**src/rtl/ram_ctrl_pkg.sv**
```systemverilog
// ram_ctrl_pkg: shared types for the RAM access controller.
// Default widths, FSM state encoding and the RAM command bundle.
package ram_ctrl_pkg;

   localparam int RAM_ADDR_W = 10;
   localparam int RAM_DATA_W = 10;

   typedef enum logic {
      IDLE  = 1'b0,
      BURST = 1'b1
   } ctrl_state_t;

   typedef struct packed {
      logic                  we;
      logic [RAM_ADDR_W-1:0] addr;
      logic [RAM_DATA_W-1:0] wdata;
   } ram_cmd_t;

endpackage

```
**src/rtl/burst_addr_gen.sv**
```systemverilog
// burst_addr_gen: loader write pointer and remaining-word counter.
// Ports: clk, reset, load/base/len (start burst), step (word taken), ptr, last.
module burst_addr_gen #(
   parameter int ADDR_W = 10
) (
   input  logic              clk,
   input  logic              reset,
   input  logic              load,
   input  logic [ADDR_W-1:0] base,
   input  logic [ADDR_W-1:0] len,
   input  logic              step,
   output logic [ADDR_W-1:0] ptr,
   output logic              last
);

   // One extra bit so a zero length can stand for a full 2**ADDR_W sweep.
   logic [ADDR_W:0] cnt;

   always_ff @(posedge clk or posedge reset) begin
      if (reset) begin
         ptr <= '0;
         cnt <= '0;
      end else if (load) begin
         ptr <= base;
         cnt <= (len == '0) ? {1'b1, {ADDR_W{1'b0}}}
                            : {1'b0, len};
      end else if (step) begin
         // Natural ADDR_W-bit overflow gives the top-to-zero wrap.
         ptr <= ptr + 1'b1;
         cnt <= cnt - 1'b1;
      end
   end

   assign last = (cnt == {{ADDR_W{1'b0}}, 1'b1});

endmodule

```
**src/rtl/ram_access_ctrl.sv**
```systemverilog
// ram_access_ctrl: owns the RAM pins; CPU single-word port has priority
// over a valid/ready burst loader. Ports: a_* CPU, b_* loader, ram_* RAM.
module ram_access_ctrl
   import ram_ctrl_pkg::*;
#(
   parameter int ADDR_W = RAM_ADDR_W,
   parameter int DATA_W = RAM_DATA_W
) (
   input  logic              clk,
   input  logic              reset,
   input  logic              a_req,
   input  logic              a_we,
   input  logic [ADDR_W-1:0] a_addr,
   input  logic [DATA_W-1:0] a_wdata,
   output logic              a_ack,
   output logic [DATA_W-1:0] a_rdata,
   input  logic              b_start,
   input  logic [ADDR_W-1:0] b_base,
   input  logic [ADDR_W-1:0] b_len,
   input  logic              b_valid,
   input  logic [DATA_W-1:0] b_data,
   output logic              b_ready,
   output logic              b_busy,
   output logic              b_done,
   output logic              ram_we,
   output logic [ADDR_W-1:0] ram_addr,
   output logic [DATA_W-1:0] ram_wdata,
   input  logic [DATA_W-1:0] ram_rdata
);

   ctrl_state_t       state;
   ram_cmd_t          cmd;
   logic              accept;
   logic              load;
   logic              last;
   logic [ADDR_W-1:0] ptr;

   assign b_busy  = (state == BURST);
   assign b_ready = b_busy & ~a_req;
   assign accept  = b_ready & b_valid;
   assign load    = b_start & ~b_busy;

   burst_addr_gen #(
      .ADDR_W (ADDR_W)
   ) u_addr_gen (
      .clk   (clk),
      .reset (reset),
      .load  (load),
      .base  (b_base),
      .len   (b_len),
      .step  (accept),
      .ptr   (ptr),
      .last  (last)
   );

   // Reset also parks the bus so a CPU request cannot write during reset.
   always_comb begin
      cmd = '0;
      if (!reset && a_req) begin
         cmd.we    = a_we;
         cmd.addr  = a_addr;
         cmd.wdata = a_wdata;
      end else if (!reset && accept) begin
         cmd.we    = 1'b1;
         cmd.addr  = ptr;
         cmd.wdata = b_data;
      end
   end

   assign ram_we    = cmd.we;
   assign ram_addr  = cmd.addr;
   assign ram_wdata = cmd.wdata;

   always_ff @(posedge clk or posedge reset) begin
      if (reset) begin
         state   <= IDLE;
         a_ack   <= 1'b0;
         a_rdata <= '0;
         b_done  <= 1'b0;
      end else begin
         a_ack  <= a_req;
         b_done <= accept & last;
         // Captured before the clocked write lands: read-before-write.
         if (a_req) begin
            a_rdata <= ram_rdata;
         end
         unique case (state)
            IDLE: begin
               if (b_start) begin
                  state <= BURST;
               end
            end
            BURST: begin
               if (accept && last) begin
                  state <= IDLE;
               end
            end
            default: state <= IDLE;
         endcase
      end
   end

endmodule

```
**config.mk**
```make
export PLATFORM = asap7
export DESIGN_NAME = ram_access_ctrl
export DESIGN_NICKNAME = d
export VERILOG_FILES = /design/src/rtl/ram_ctrl_pkg.sv /design/src/rtl/burst_addr_gen.sv /design/src/rtl/ram_access_ctrl.sv
export SDC_FILE = /design/constraint.sdc
export NUM_CORES = 1
export LEC_CHECK = 0
export BUFFER_PORTS_ARGS = -buffer_cell BUFx2_ASAP7_75t_R
export CAP_MARGIN = 0
export CORE_UTILIZATION = 54
export CORNER = TC
export CTS_BUF_LIST = BUFx2_ASAP7_75t_R BUFx4_ASAP7_75t_R BUFx8_ASAP7_75t_R
export DETAILED_ROUTE_END_ITERATION = 8
export PLACE_DENSITY = 0.85
export SLEW_MARGIN = 10
export SYNTH_ARGS = -nofsm -noshare
export SYNTH_HDL_FRONTEND = slang
export SYNTH_SLANG_ARGS = --single-unit
```
**constraint.sdc**
```tcl
# times in ps, capacitances in fF
create_clock -name clk -period 570 [get_ports clk]
set_clock_uncertainty 20 [all_clocks]
set_input_delay 0 -clock clk [delete_from_list [all_inputs] [get_ports clk]]
set_output_delay 0 -clock clk [all_outputs]
set_load 2 [all_outputs]
```
Word level (Yosys, flattened, before mapping)

Index checks and enable logic that the tools add are counted.

Bits in registers: 34
Bits of input ports: 66
Output and inout port bits: 35
Logic and storage cells: 31

Add/subtract/negate cells: 2
Equal/unequal tests: 1
Multiplexer cells: 10
Bitwise operators: 6
Reduce and logical (&&, ||, !) cells: 6

Operators with widths:

| kind                                                | count |
|---|---|
| two-way mux 21 bit                                  | 2 |
| two-way mux 11 bit                                  | 3 |
| two-way mux 10 bit                                  | 2 |
| == test 11 x 1 -> 1 bit (second input constant)     | 1 |
| subtractor 11 x 1 -> 11 bit (second input constant) | 1 |
| adder 10 x 1 -> 10 bit (second input constant)      | 1 |
| logical NOT 10 bit                                  | 1 |
| AND 1 bit                                           | 4 |
| logical AND 1 bit                                   | 3 |
| two-way mux 1 bit                                   | 2 |
| inverter 1 bit                                      | 2 |
| case mux 1 bit (2 select lines)                     | 1 |
| nonzero test 2 bit                                  | 1 |
| logical NOT 1 bit                                   | 1 |

Logic depth before layout (Yosys ltp)

Gate-level depths: netlist of the first run.

Depth after elaboration: 6
Depth in mapped cells: 6
Gate-level depth less buffers: 5

Cells and area by module

From an unflattened synthesis of the first run, not the netlist that was laid out.

Cell total of the unflattened synthesis: 265
Area, all modules: 34.613 um2

By module, submodules not included:

| module          | times used | cells each | area each (um2) | seq. area each (um2) |
|---|---|---|---|---|
| burst_addr_gen  | 1          | 135        | 19.129          | 7.961 |
| ram_access_ctrl | 1          | 130        | 15.484          | 4.928 |

Worst setup path before layout of the first run

Ideal clock, no wire load.

Path kind: register to register
Start point: register u_addr_gen.ptr[0]
End point: register u_addr_gen.ptr[8]
Library setup time: 8.4 ps
Arrival time: 254.4 ps
Data required time: 541.6 ps
Setup slack: 287.2 ps
Cell stages (with the launch flop): 6
Buffers on the path: 0
Clock period less this slack: 282.8 ps
Cells stage by stage: DFFASRHQNx1 -> OR4x1 -> OR4x1 -> OR5x1 -> XNOR2x1 -> AO21x2

Longest elaborated chain between the ends: 3

RTL lines:

| item                   | line                 | text |
|---|---|---|
| from (decl)            | burst_addr_gen.sv:12 | `output logic [ADDR_W-1:0] ptr,` |
| from (signal assigned) | burst_addr_gen.sv:24 | `ptr <= base;` |
| from (signal assigned) | burst_addr_gen.sv:29 | `ptr <= ptr + 1'b1;` |
| adder 10 x 1 -> 10 bit | burst_addr_gen.sv:29 |  |
| two-way mux 10 bit     | burst_addr_gen.sv:27 | `end else if (step) begin` |
| two-way mux 10 bit     | burst_addr_gen.sv:23 | `end else if (load) begin` |

Every way passes these cells. The select of a mux whose other input is x is not followed.
A chain may end at the register's enable or synchronous reset.

Worst setup path after layout of the first run

Start point: register state (netlist: b_busy)
End point: register u_addr_gen.cnt[10]

Longest elaborated chain between the ends: 3
Elaborated cells between the ends (all ways): 6
Those cells by class: 1 x mux; 4 x bitwise; 1 x reduce/logical

RTL lines:

| item                                                                      | line                                         | text |
|---|---|---|
| from (decl)                                                               | ram_access_ctrl.sv:31                        | `ctrl_state_t state;` |
| from (signal assigned)                                                    | ram_access_ctrl.sv:76                        | `state <= IDLE;` |
| from (signal assigned)                                                    | ram_access_ctrl.sv:90                        | `state <= BURST;` |
| from (signal assigned)                                                    | ram_access_ctrl.sv:95                        | `state <= IDLE;` |
| AND 1 bit or inverter 1 bit (tied branches)                               | n/a                                          |  |
| AND 1 bit (on tied branches)                                              | ram_access_ctrl.sv:40, ram_access_ctrl.sv:41 |  |
| nonzero test 2 bit (no source line) or two-way mux 11 bit (tied branches) | n/a                                          |  |
| to (signal assigned)                                                      | burst_addr_gen.sv:25                         | `cnt <= (len == '0) ? {1'b1, {ADDR_W{1'b0}}}` |
| to (signal assigned)                                                      | burst_addr_gen.sv:30                         | `cnt <= cnt - 1'b1;` |
| to (decl)                                                                 | burst_addr_gen.sv:17                         | `logic [ADDR_W:0] cnt;` |

Several ways; a longest one is shown, not always the timed one.

==> results of run 1 <==
## what timing repair did
item,in CTS,in global routing
hold buffers,102,22
hold endpoints to repair,66,42
setup endpoints to repair,0,0
## metrics by stage
stage	hold WS (ps)	power, mW	instances	util (%)
6_report	1.84	0.254	528	90.9
5_1_grt	-0.949	0.261	528	90.9
4_1_cts	-41.4	0.247	506	87.9
3_5_place_dp	8.18	0.187	396	72.9
3_3_place_gp	8.12	0.186	396	72.9
2_1_floorplan	-30.4	0.167	254	-
## routing by layer
| layer | GRT usage (%) | routed length, um | up-vias |
|---|---|---|---|
| M1 | - | - | 1244 |
| M2 | 25.5 | 273 | 1723 |
| M3 | 25.5 | 466 | 331 |
| M4 | 3.93 | 132 | 57 |
| M5 | 3.48 | 43 | 0 |
| M6 | 0 | 0 | 0 |
| M7 | 0 | 0 | - |
## Yosys cell counts, drive strengths merged (5+ instances only)
library cell / number
INV: 41
DFFASRHQN: 34
AO32: 23
AND3: 19
AO21: 15
BUF: 14
NAND2: 13
XNOR2: 12
OA21: 11
OR4: 6
AND2: 5
AND4: 5
## worst paths after layout
| kind | to | slack, ps |
|---|---|---|
| worst max-delay path | u_addr_gen.cnt[10]$_DFFE_PP0P_ | 231 |
| worst min-delay path | u_addr_gen.cnt[9]$_DFFE_PP0P_ | 2 |
| worst max register to register | u_addr_gen.cnt[10]$_DFFE_PP0P_ | 231 |
| worst min register to register | u_addr_gen.cnt[9]$_DFFE_PP0P_ | 54 |
| max in group asynchronous | u_addr_gen.cnt[5]$_DFFE_PP0P_ | 476 |
| min in group asynchronous | a_rdata[8]$_DFFE_PP0P_ | 8 |
## where the power goes
part | leakage [nW] | internal [mW] | total, mW | switching [mW]
logic | 30.9 | 0.0656 | 0.108 | 0.0427
clock network | 0.699 | 0.0169 | 0.0403 | 0.0233
registers | 6.32 | 0.0871 | 0.105 | 0.0179
## state kept, by name, summed over array words and instances (netlist names)
name	flops
u_addr_gen.cnt	11
a_rdata	10
u_addr_gen.ptr	10
a_ack	1
b_busy	1
b_done	1
## cells by family after synthesis
kind of cell / count (synthesis) / synth area share (%)
XOR/XNOR: 12 / 6.55
other: 1 / 0.147
AO/OA/AOI/OAI: 62 / 23.2
buffers and inverters: 55 / 9.43
flip-flops: 34 / 43.2
AND/OR/NAND/NOR: 57 / 17.4
## worst register-to-register path, stage by stage (launching register included)
cell                     delay (ps)
DFFASRHQNx1_ASAP7_75t_R          67
BUFx3_ASAP7_75t_R                42
NAND2x1_ASAP7_75t_R              20
OR4x1_ASAP7_75t_R                39
OR5x1_ASAP7_75t_R                47
BUFx2_ASAP7_75t_R                23
AO22x1_ASAP7_75t_R               29
AOI22x1_ASAP7_75t_R              14
BUFx2_ASAP7_75t_R                22
## layout make-up
class,count,area share (%)
Inverter,41,3.69
Clock buffer,7,1.25
Tie cell,34,3.03
Sequential cell,34,26.3
Timing Repair Buffer,226,33.7
Clock inverter,1,0.119
Multi-Input combinational cell,131,28.7
Tap cell,54,3.21
==> out/results.txt, run 1 <==
Status: complete, no violations
Slowest Stage Delay on Critical Path: 67 ps
Maximum clock path buffer count: 2
Max-Slew Margin vs Limit: 34.3%
Async set-reset flop share out of synthesis: 100%
CTS tree: done
Most common cell after layout, fill and taps aside: BUFx2_ASAP7_75t_R
Layout filler cell count: 201
Finish-stage setup viols: 0
Setup tns final: 0 ps
Pin count of the biggest net entering global routing: 57
CP Cell Sequence: BUFx3 > NAND2x1 > OR4x1 > OR5x1 > BUFx2 > AO22x1 > AOI22x1 > BUFx2
Core area: 53.9 um^2
Most frequent cells in the layout: 230 x BUFx2_ASAP7_75t_R, 40 x INVx1_ASAP7_75t_R, 34 x DFFASRHQNx1_ASAP7_75t_R, 34 x TIEHIx1_ASAP7_75t_R, 23 x AO32x1_ASAP7_75t_R
Finished layout cell area: 49.0 um^2
Post-synthesis sequential area ratio: 43.2%
Synth-to-layout area growth: 64.3%
Logic depth of the worst register-to-register path: 8
Total clock buffers created by CTS: 5
Gate Count Post-Synth: 221
Number of routed nets with antenna violations: 0
Crit path time final: 339 ps
Final-report max-slew violation count: 0
Share of final-layout standard cells stronger than drive strength 1: 56.1%
Unrepaired setup endpoints after global routing: false
Area of the multi-input gates: 14.1 um^2
First-pass GRT wire length: 1.38 mm
Setup crit end kind: flip-flop
Area enclosed by the die boundary: 89.0 um^2
Number of hold violations in the final report: 0
Most used cell along the critical path: BUFx2_ASAP7_75t_R
Slew of the pin with the lowest slew margin: 210 ps
Unique masters post-synth: 26
Area share of the leading cell type in the synthesized netlist: 43.2%
Wire per inst: 1.73 um
Vias in the first global route: 3012
Routed vias/inst: 6.35
Static leakage: 38.0 nW
DR vias: 3355
Count of pins on the block boundary: 101
Required @ worst endpoint: 587 ps
Top FF cell, synth: DFFASRHQNx1_ASAP7_75t_R
Start point of the critical path: b_busy$_DFF_PP0_
Number of warnings issued by yosys: 1
Share of the clock period used by the worst path after layout: 59.4%
Kind of launch point of the worst setup path: flip-flop
Number of port buffers: 100
Type of the most critical hold path: in -> reg
Average footprint of a synthesized cell: 0.135 um^2
Height of the chip: 9.43 um
Placement Setup Slack: 267 ps
Maximum clock frequency: 2950 MHz
Final estimated routing congestion in global placement: 0.520
Post-CTS repair timing setup buffer count: 0
Later-pin clock latency in the skew report: 52 ps
Initial core utilization: 55.3%
Max-cap viol count: 0
Setup ws final: 231 ps
Die X-Extent: 9.43 um
Stages on the worst setup path: 8
Wirelength, routed: 916 um
Cell depth of the worst hold path: 5
Maximum VDD drop: 1.99 mV
P per Cell Area: 5170 nW/um^2
Cell types with the largest area share after synthesis: DFFASRHQNx1_ASAP7_75t_R 43%, AO32x1_ASAP7_75t_R 9.0%, INVx1_ASAP7_75t_R 6.0%, AND3x1_ASAP7_75t_R 5.6%, XNOR2x2_ASAP7_75t_R 5.4%
Placed wire-length estimate: 516 um
Number of placement rows: 27
DRT Pass-1 Iters: 4
Count of clock tree sinks: 34
Number of storage elements in the synthesis netlist: 34
Clock-pin slew on the worst setup and hold paths: 33 ps
Synth Cell Area: 29.8 um^2
Source of the worst hold timing path: b_len[9]
Register Area: 12.9 um^2
Residual overflow from global routing: 0
Post-detailed-route DRC marker count: 0
Number of nets at the end of the flow: 539
Slowest cell on the critical path: DFFASRHQNx1_ASAP7_75t_R
Final antenna diode count: 0
Class of the most critical setup path: reg -> reg
Iter 0 DRT Violations: 72
Startpoint of the most critical register-to-register path: b_busy$_DFF_PP0_
Dominant cell type by area after synthesis: DFFASRHQNx1_ASAP7_75t_R
Max H-tree Level: 2
Worst-path maximum fanout: 21
Number of cells upsized or downsized after cts: 0
Top cell family by delay on the critical path: simple AND/OR/NAND/NOR gates
Critical path buffer and inverter count: 3
Placed Instance Area: 39.3 um^2
Arrival time of data at the critical path endpoint: 355 ps
Tot GR Track Use: 12.0%
Cell at the root of the clock tree: BUFx2_ASAP7_75t_R
Note: power is estimated with default switching activity, not from simulation.
==> inputs of run 2 (changes only) <==
CORE_UTILIZATION = 46   (was 54)
PLACE_DENSITY = 0.77   (was 0.85)
clock period = 305 ps   (was 570 ps; I/O delays follow)
==> out/results.txt, run 2 (synthesis results as in run 1) <==
CTS tree: done
Wire per inst: 1.71 um (-1.5%)
First-pass GRT wire length: 1.41 mm (+2.0%)
Clock-pin slew on the worst setup and hold paths: 34 ps (about the same)
Required @ worst endpoint: 324 ps (-262 ps)
Tot GR Track Use: 10.8% (-1.2 points)
Slowest cell on the critical path: DFFASRHQNx1_ASAP7_75t_R
Maximum clock path buffer count: 2 (unchanged)
CP Cell Sequence: BUFx3 > BUFx6f > OR4x1 > NOR2x1 > AO221x1 > OA211x2 > BUFx3
Wirelength, routed: 943 um (+2.9%)
Cell at the root of the clock tree: BUFx2_ASAP7_75t_R
Number of placement rows: 29 (+7.4%)
Iter 0 DRT Violations: 144 (+100%)
Count of pins on the block boundary: 101 (unchanged)
Startpoint of the most critical register-to-register path: b_busy$_DFF_PP0_
Initial core utilization: 47.7% (-7.6 points)
Area enclosed by the die boundary: 101 um^2 (+14%)
Biggest registers after layout: u_addr_gen.cnt: 11 flops, a_rdata: 10 flops, u_addr_gen.ptr: 10 flops
Maximum VDD drop: 3.13 mV (+57%)
Height of the chip: 10.1 um (+6.6%)
Die X-Extent: 10.1 um (+6.6%)
Number of port buffers: 100 (unchanged)
Start point of the critical path: b_busy$_DFF_PP0_
Residual overflow from global routing: 0 (unchanged)
Slew of the pin with the lowest slew margin: 103 ps (-107 ps)
Static leakage: 41.1 nW (+8.4%)
Most used cell along the critical path: BUFx3_ASAP7_75t_R
Most common cell after layout, fill and taps aside: BUFx2_ASAP7_75t_R
Final-report max-slew violation count: 0 (unchanged)
Worst-path maximum fanout: 5 (-76%)
Setup crit end kind: flip-flop
Finish-stage setup viols: 0 (unchanged)
Post-detailed-route DRC marker count: 0 (unchanged)
Final antenna diode count: 0 (unchanged)
Core area: 62.6 um^2 (+16%)
Placed Instance Area: 40.2 um^2 (+2.3%)
DRT Pass-1 Iters: 4 (unchanged)
Post-route core utilization: 81.6% (-9.2 points)
Later-pin clock latency in the skew report: 52 ps (about the same)
Slowest Stage Delay on Critical Path: 69 ps (+3 ps)
Vias in the first global route: 3118 (+3.5%)
Source of the worst hold timing path: b_len[2]
Share of final-layout standard cells stronger than drive strength 1: 57.9% (+1.8 points)
Max H-tree Level: 2 (unchanged)
DR vias: 3347 (-0.24%)
Maximum clock frequency: 3300 MHz (+12%)
Most frequent cells in the layout: 236 x BUFx2_ASAP7_75t_R, 40 x INVx1_ASAP7_75t_R, 34 x DFFASRHQNx1_ASAP7_75t_R, 34 x TIEHIx1_ASAP7_75t_R, 23 x AO32x1_ASAP7_75t_R
Placed wire-length estimate: 549 um (+6.3%)
Class of the most critical setup path: reg -> reg
Register ranked first by flip-flop count: u_addr_gen.cnt
Routed vias/inst: 6.06 (-4.6%)
Crit path time final: 303 ps (-35.3 ps)
Status: complete, no violations
Arrival time of data at the critical path endpoint: 323 ps (-32 ps)
Finished layout cell area: 51.1 um^2 (+4.2%)
Max-Slew Margin vs Limit: 67.8% (+33 points)
Number of routed nets with antenna violations: 0 (unchanged)
Max-cap viol count: 0 (unchanged)
Number of flip-flops under the largest register name: 11 (unchanged)
Share of the clock period used by the worst path after layout: 99.4% (+40 points)
P per Cell Area: 10000 nW/um^2 (+93%)
Type of the most critical hold path: in -> reg
Number of nets at the end of the flow: 559 (+3.7%)
Kind of launch point of the worst setup path: flip-flop
Synth-to-layout area growth: 71.3%
Total clock buffers created by CTS: 5 (unchanged)
Count of clock tree sinks: 34 (unchanged)
Pin count of the biggest net entering global routing: 35 (-39%)
Number of hold violations in the final report: 0 (unchanged)
Final estimated routing congestion in global placement: 0.524 (+0.73%)
==> run 2: cell types whose count changed in the layout (fill, tap and decap cells not counted) <==
cell and change:
BUFx4f_ASAP7_75t_R +1, BUFx6f_ASAP7_75t_R +1, BUFx8_ASAP7_75t_R +2, INVx2_ASAP7_75t_R -1, BUFx2_ASAP7_75t_R +6, BUFx3_ASAP7_75t_R +11
==> run 2: area by class of cell <==
| cell class | instances | area, um^2 |
|---|---|---|
| well taps | 58 | 1.69 |
| multi-input cells | 131 | 14.1 |
| repair buffers | 246 | 18.2 |
| tie cells | 34 | 1.49 |
| fillers | 272 | 11.5 |
| flip-flops and latches | 34 | 12.9 |
| clock buffers | 8 | 0.889 |
| inverters | 41 | 1.81 |
==> run 2: layer usage <==
metal	vias to the layer above	GRT usage [%]	wire, um	part of all wire [%]
M7	-	0	0	0
M6	0	0	0	0
M5	0	3.40	41	4.3
M4	54	3.80	133	14
M3	297	22.4	476	50
M2	1709	23.0	292	31
M1	1287	-	-	-
==> run 2: final timing paths <==
kind / cells past startpoint / slack (ps) / end
worst max-delay path: 7 / 2 / u_addr_gen.ptr[6]$_DFFE_PP0P_
worst min-delay path: 5 / 2 / u_addr_gen.cnt[2]$_DFFE_PP0P_
worst max register to register: 7 / 2 / u_addr_gen.ptr[6]$_DFFE_PP0P_
worst min register to register: 1 / 41 / u_addr_gen.cnt[10]$_DFFE_PP0P_
max in group asynchronous: 4 / 215 / u_addr_gen.cnt[0]$_DFFE_PP0P_
min in group asynchronous: 4 / 13 / a_ack$_DFF_PP0_
==> run 2: stage by stage <==
step	hold WS, ps	worst slack, ps	setup TNS (ps)	cells	total power [mW]
final	1.56	1.70	0	552	0.511
after global routing	0.197	-6.27	-6.49	552	0.527
after CTS	-41.5	5.21	0	520	0.490
after detailed placement	8.85	18.6	0	409	0.361
after global placement	7.89	21.3	0	409	0.358
after floorplan	-30.4	22.2	0	254	0.312
==> run 2: power breakdown <==
group	leakage (nW)	internal [mW]	switching, mW	total, mW
clock	1.06	0.0494	0.0436	0.0931
combinational	33.8	0.136	0.0906	0.226
sequential	6.32	0.163	0.0287	0.191
total	41.1	0.348	0.163	0.511
==> run 2: critical path: cells and delay by family, from the launching register on <==
family                 cells  cell delay, ps
AND/OR/NAND/NOR            2              81
flip-flops                 1              69
buffers and inverters      3              62
AO/OA/AOI/OAI              2              56
==> run 2: repair_timing <==
item	4_1_cts	5_1_grt
gates resized for setup	0	4
endpoints found under the setup margin	7	18
hold buffers	102	30
pin swaps	0	4
endpoints found under the hold margin	68	41
setup buffers	1	3
==> inputs of run 3 (changes only) <==
PLACE_DENSITY = 0.8   (was 0.77)
==> out/results.txt, run 3 (synthesis results as in run 1) <==
Status: complete, no violations
Final estimated routing congestion in global placement: 0.517 (-1.2%)
Layout filler cell count: 294 (+8.1%)
Post-detailed-route DRC marker count: 0 (unchanged)
Share of the clock period used by the worst path after layout: 98.4% (-1.1 points)
Worst hold-check slack: 1.56 ps (-0.00110 ps)
Uppermost layer routed: M5
Type of the most critical hold path: in -> reg
Net load switching power: 0.159 mW (-2.7%)
Final-report max-slew violation count: 0 (unchanged)
Iter 0 DRT Violations: 62 (-57%)
Area enclosed by the die boundary: 101 um^2 (unchanged)
Total Power: 0.484 mW (-5.2%)
Setup crit end kind: flip-flop
Biggest registers after layout: u_addr_gen.cnt: 11 flops, a_rdata: 10 flops, u_addr_gen.ptr: 10 flops
Initial core utilization: 47.7% (unchanged)
Arrival time of data at the critical path endpoint: 313 ps (-10 ps)
Power share of the combinational group: 45.5% (+1.2 points)
Max-cap viol count: 0 (unchanged)
Max-Slew Margin vs Limit: 70.7% (+3.0 points)
DR vias: 3346 (-0.030%)
Later-pin clock latency in the skew report: 51 ps (about the same)
Crit path time final: 300 ps (-3.27 ps)
Count of pins on the block boundary: 101 (unchanged)
Number of nets at the end of the flow: 553 (-1.1%)
Residual overflow from global routing: 0 (unchanged)
Die X-Extent: 10.1 um (unchanged)
Register ranked first by flip-flop count: u_addr_gen.cnt
Clk pwr share: 15.5% (-2.7 points)
Tot GR Track Use: 10.7% (-0.14 points)
Final antenna diode count: 0 (unchanged)
Routed vias/inst: 6.13 (+1.1%)
Register Area: 12.9 um^2 (unchanged)
CP Cell Sequence: BUFx3 > NAND2x1 > OR4x1 > OR5x1 > BUFx2 > AO22x1 > AOI22x1
Maximum VDD drop: 2.85 mV (-8.9%)
Kind of launch point of the worst setup path: flip-flop
Maximum clock frequency: 3330 MHz (+1.1%)
Synth-to-layout area growth: 68.9%
Static leakage: 39.9 nW (-3.1%)
Finish-stage setup viols: 0 (unchanged)
Most common cell after layout, fill and taps aside: BUFx2_ASAP7_75t_R
Slowest Stage Delay on Critical Path: 66 ps (-3 ps)
Pin count of the biggest net entering global routing: 32 (-8.6%)
CTS tree: done
Total clock buffers created by CTS: 5 (unchanged)
Max H-tree Level: 2 (unchanged)
Clock-pin slew on the worst setup and hold paths: 32 ps (-2 ps)
Maximum clock path buffer count: 2 (unchanged)
Class of the most critical setup path: reg -> reg
Slew of the pin with the lowest slew margin: 93.7 ps (-9.44 ps)
Height of the chip: 10.1 um (unchanged)
Post-route core utilization: 80.5% (-1.1 points)
Wirelength, routed: 909 um (-3.6%)
Slowest cell on the critical path: DFFASRHQNx1_ASAP7_75t_R
Switching Fraction: 32.7% (+0.83 points)
M4 wire len: 107 um (-20%)
First-pass GRT wire length: 1.39 mm (-1.1%)
Share of final-layout standard cells stronger than drive strength 1: 57.4% (-0.52 points)
Placed wire-length estimate: 556 um (+1.3%)
Internal: 0.326 mW (-6.3%)
Number of port buffers: 100 (unchanged)
Number of flip-flops under the largest register name: 11 (unchanged)
Wire length the detailed router placed on M2: 287 um (-1.7%)
Number of placement rows: 29 (unchanged)
Count of clock tree sinks: 34 (unchanged)
Worst-path maximum fanout: 3 (-2)
Number of hold violations in the final report: 0 (unchanged)
Vias in the first global route: 3149 (+0.99%)
Most frequent cells in the layout: 233 x BUFx2_ASAP7_75t_R, 40 x INVx1_ASAP7_75t_R, 34 x DFFASRHQNx1_ASAP7_75t_R, 34 x TIEHIx1_ASAP7_75t_R, 23 x AO32x1_ASAP7_75t_R
Wire per inst: 1.66 um (-2.5%)
Sequential share of power: 39.0% (+1.5 points)
Total length of routed M3 wires: 469 um (-1.5%)
Area of the multi-input gates: 14.1 um^2 (unchanged)
Core area: 62.6 um^2 (unchanged)
Cell at the root of the clock tree: BUFx2_ASAP7_75t_R
P per Cell Area: 9620 nW/um^2 (-3.8%)
DRT Pass-1 Iters: 4 (unchanged)
Required @ worst endpoint: 318 ps (-7 ps)
Number of routed nets with antenna violations: 0 (unchanged)
## run 3: changes by cell type in the layout (fill, tap and decap cells not counted), sizes merged
cell and delta:
INV +1, BUF -7
## run 3: routing by layer
metal	vias up	track usage, %
M2	1752	21.8
M4	57	3.71
M1	1273	-
M3	264	22.8
M7	-	0
M5	0	3.53
M6	0	0
## run 3: final cells by class
type	instances	area share (%)
Multi-Input combinational cell	131	28.0
Clock inverter	1	0.116
Tie cell	34	2.95
Clock buffer	7	1.22
Tap cell	58	3.36
Inverter	41	3.59
Timing Repair Buffer	240	35.2
Sequential cell	34	25.6
## run 3: stage by stage
stage          worst slack (ps)  setup TNS [ps]  cell area (um^2)  std cells
6_report                   4.97               0              50.4        546
5_1_grt                  -0.197          -0.197              50.4        546
4_1_cts                    5.98               0              48.4        520
3_5_place_dp               20.7               0              40.2        409
3_3_place_gp               22.7               0              40.2        409
2_1_floorplan              22.2               0              31.3        254
## run 3: power groups by stage
stage	registers [mW]	logic [mW]	clock network, mW
3_3_place_gp	0.192	0.169	0
4_1_cts	0.188	0.211	0.0751
2_1_floorplan	0.195	0.117	0
5_1_grt	0.191	0.229	0.0799
3_5_place_dp	0.193	0.170	0
6_report	0.189	0.220	0.0750
## run 3: critical path: cells and delay by family, from the launching register on
family	cells	cell delay, ps
flip-flops	1	66
AND/OR/NAND/NOR	3	102
AO/OA/AOI/OAI	2	43
buffers and inverters	2	49
## run 3: what timing repair did
| action | CTS | global route |
|---|---|---|
| hold buffers | 102 | 27 |
| endpoints found under the setup margin | 1 | 2 |
| resized for setup | 0 | 2 |
| pin swaps | 0 | 5 |
| hold endpoints to repair | 54 | 10 |
| setup buffers | 1 | 1 |
## run 3: path summary, 6_finish.rpt
path | start | endpoint | slack, ps | cells after the start
setup / recovery | b_busy$_DFF_PP0_ | u_addr_gen.cnt[10]$_DFFE_PP0P_ | 5 | 7
hold / removal | b_len[4] | u_addr_gen.cnt[4]$_DFFE_PP0P_ | 2 | 5
setup reg to reg | b_busy$_DFF_PP0_ | u_addr_gen.cnt[10]$_DFFE_PP0P_ | 5 | 7
hold reg to reg | u_addr_gen.cnt[10]$_DFFE_PP0P_ | u_addr_gen.cnt[10]$_DFFE_PP0P_ | 41 | 1
max in group asynchronous | reset | u_addr_gen.cnt[8]$_DFFE_PP0P_ | 198 | 5
min in group asynchronous | reset | u_addr_gen.ptr[5]$_DFFE_PP0P_ | 12 | 5
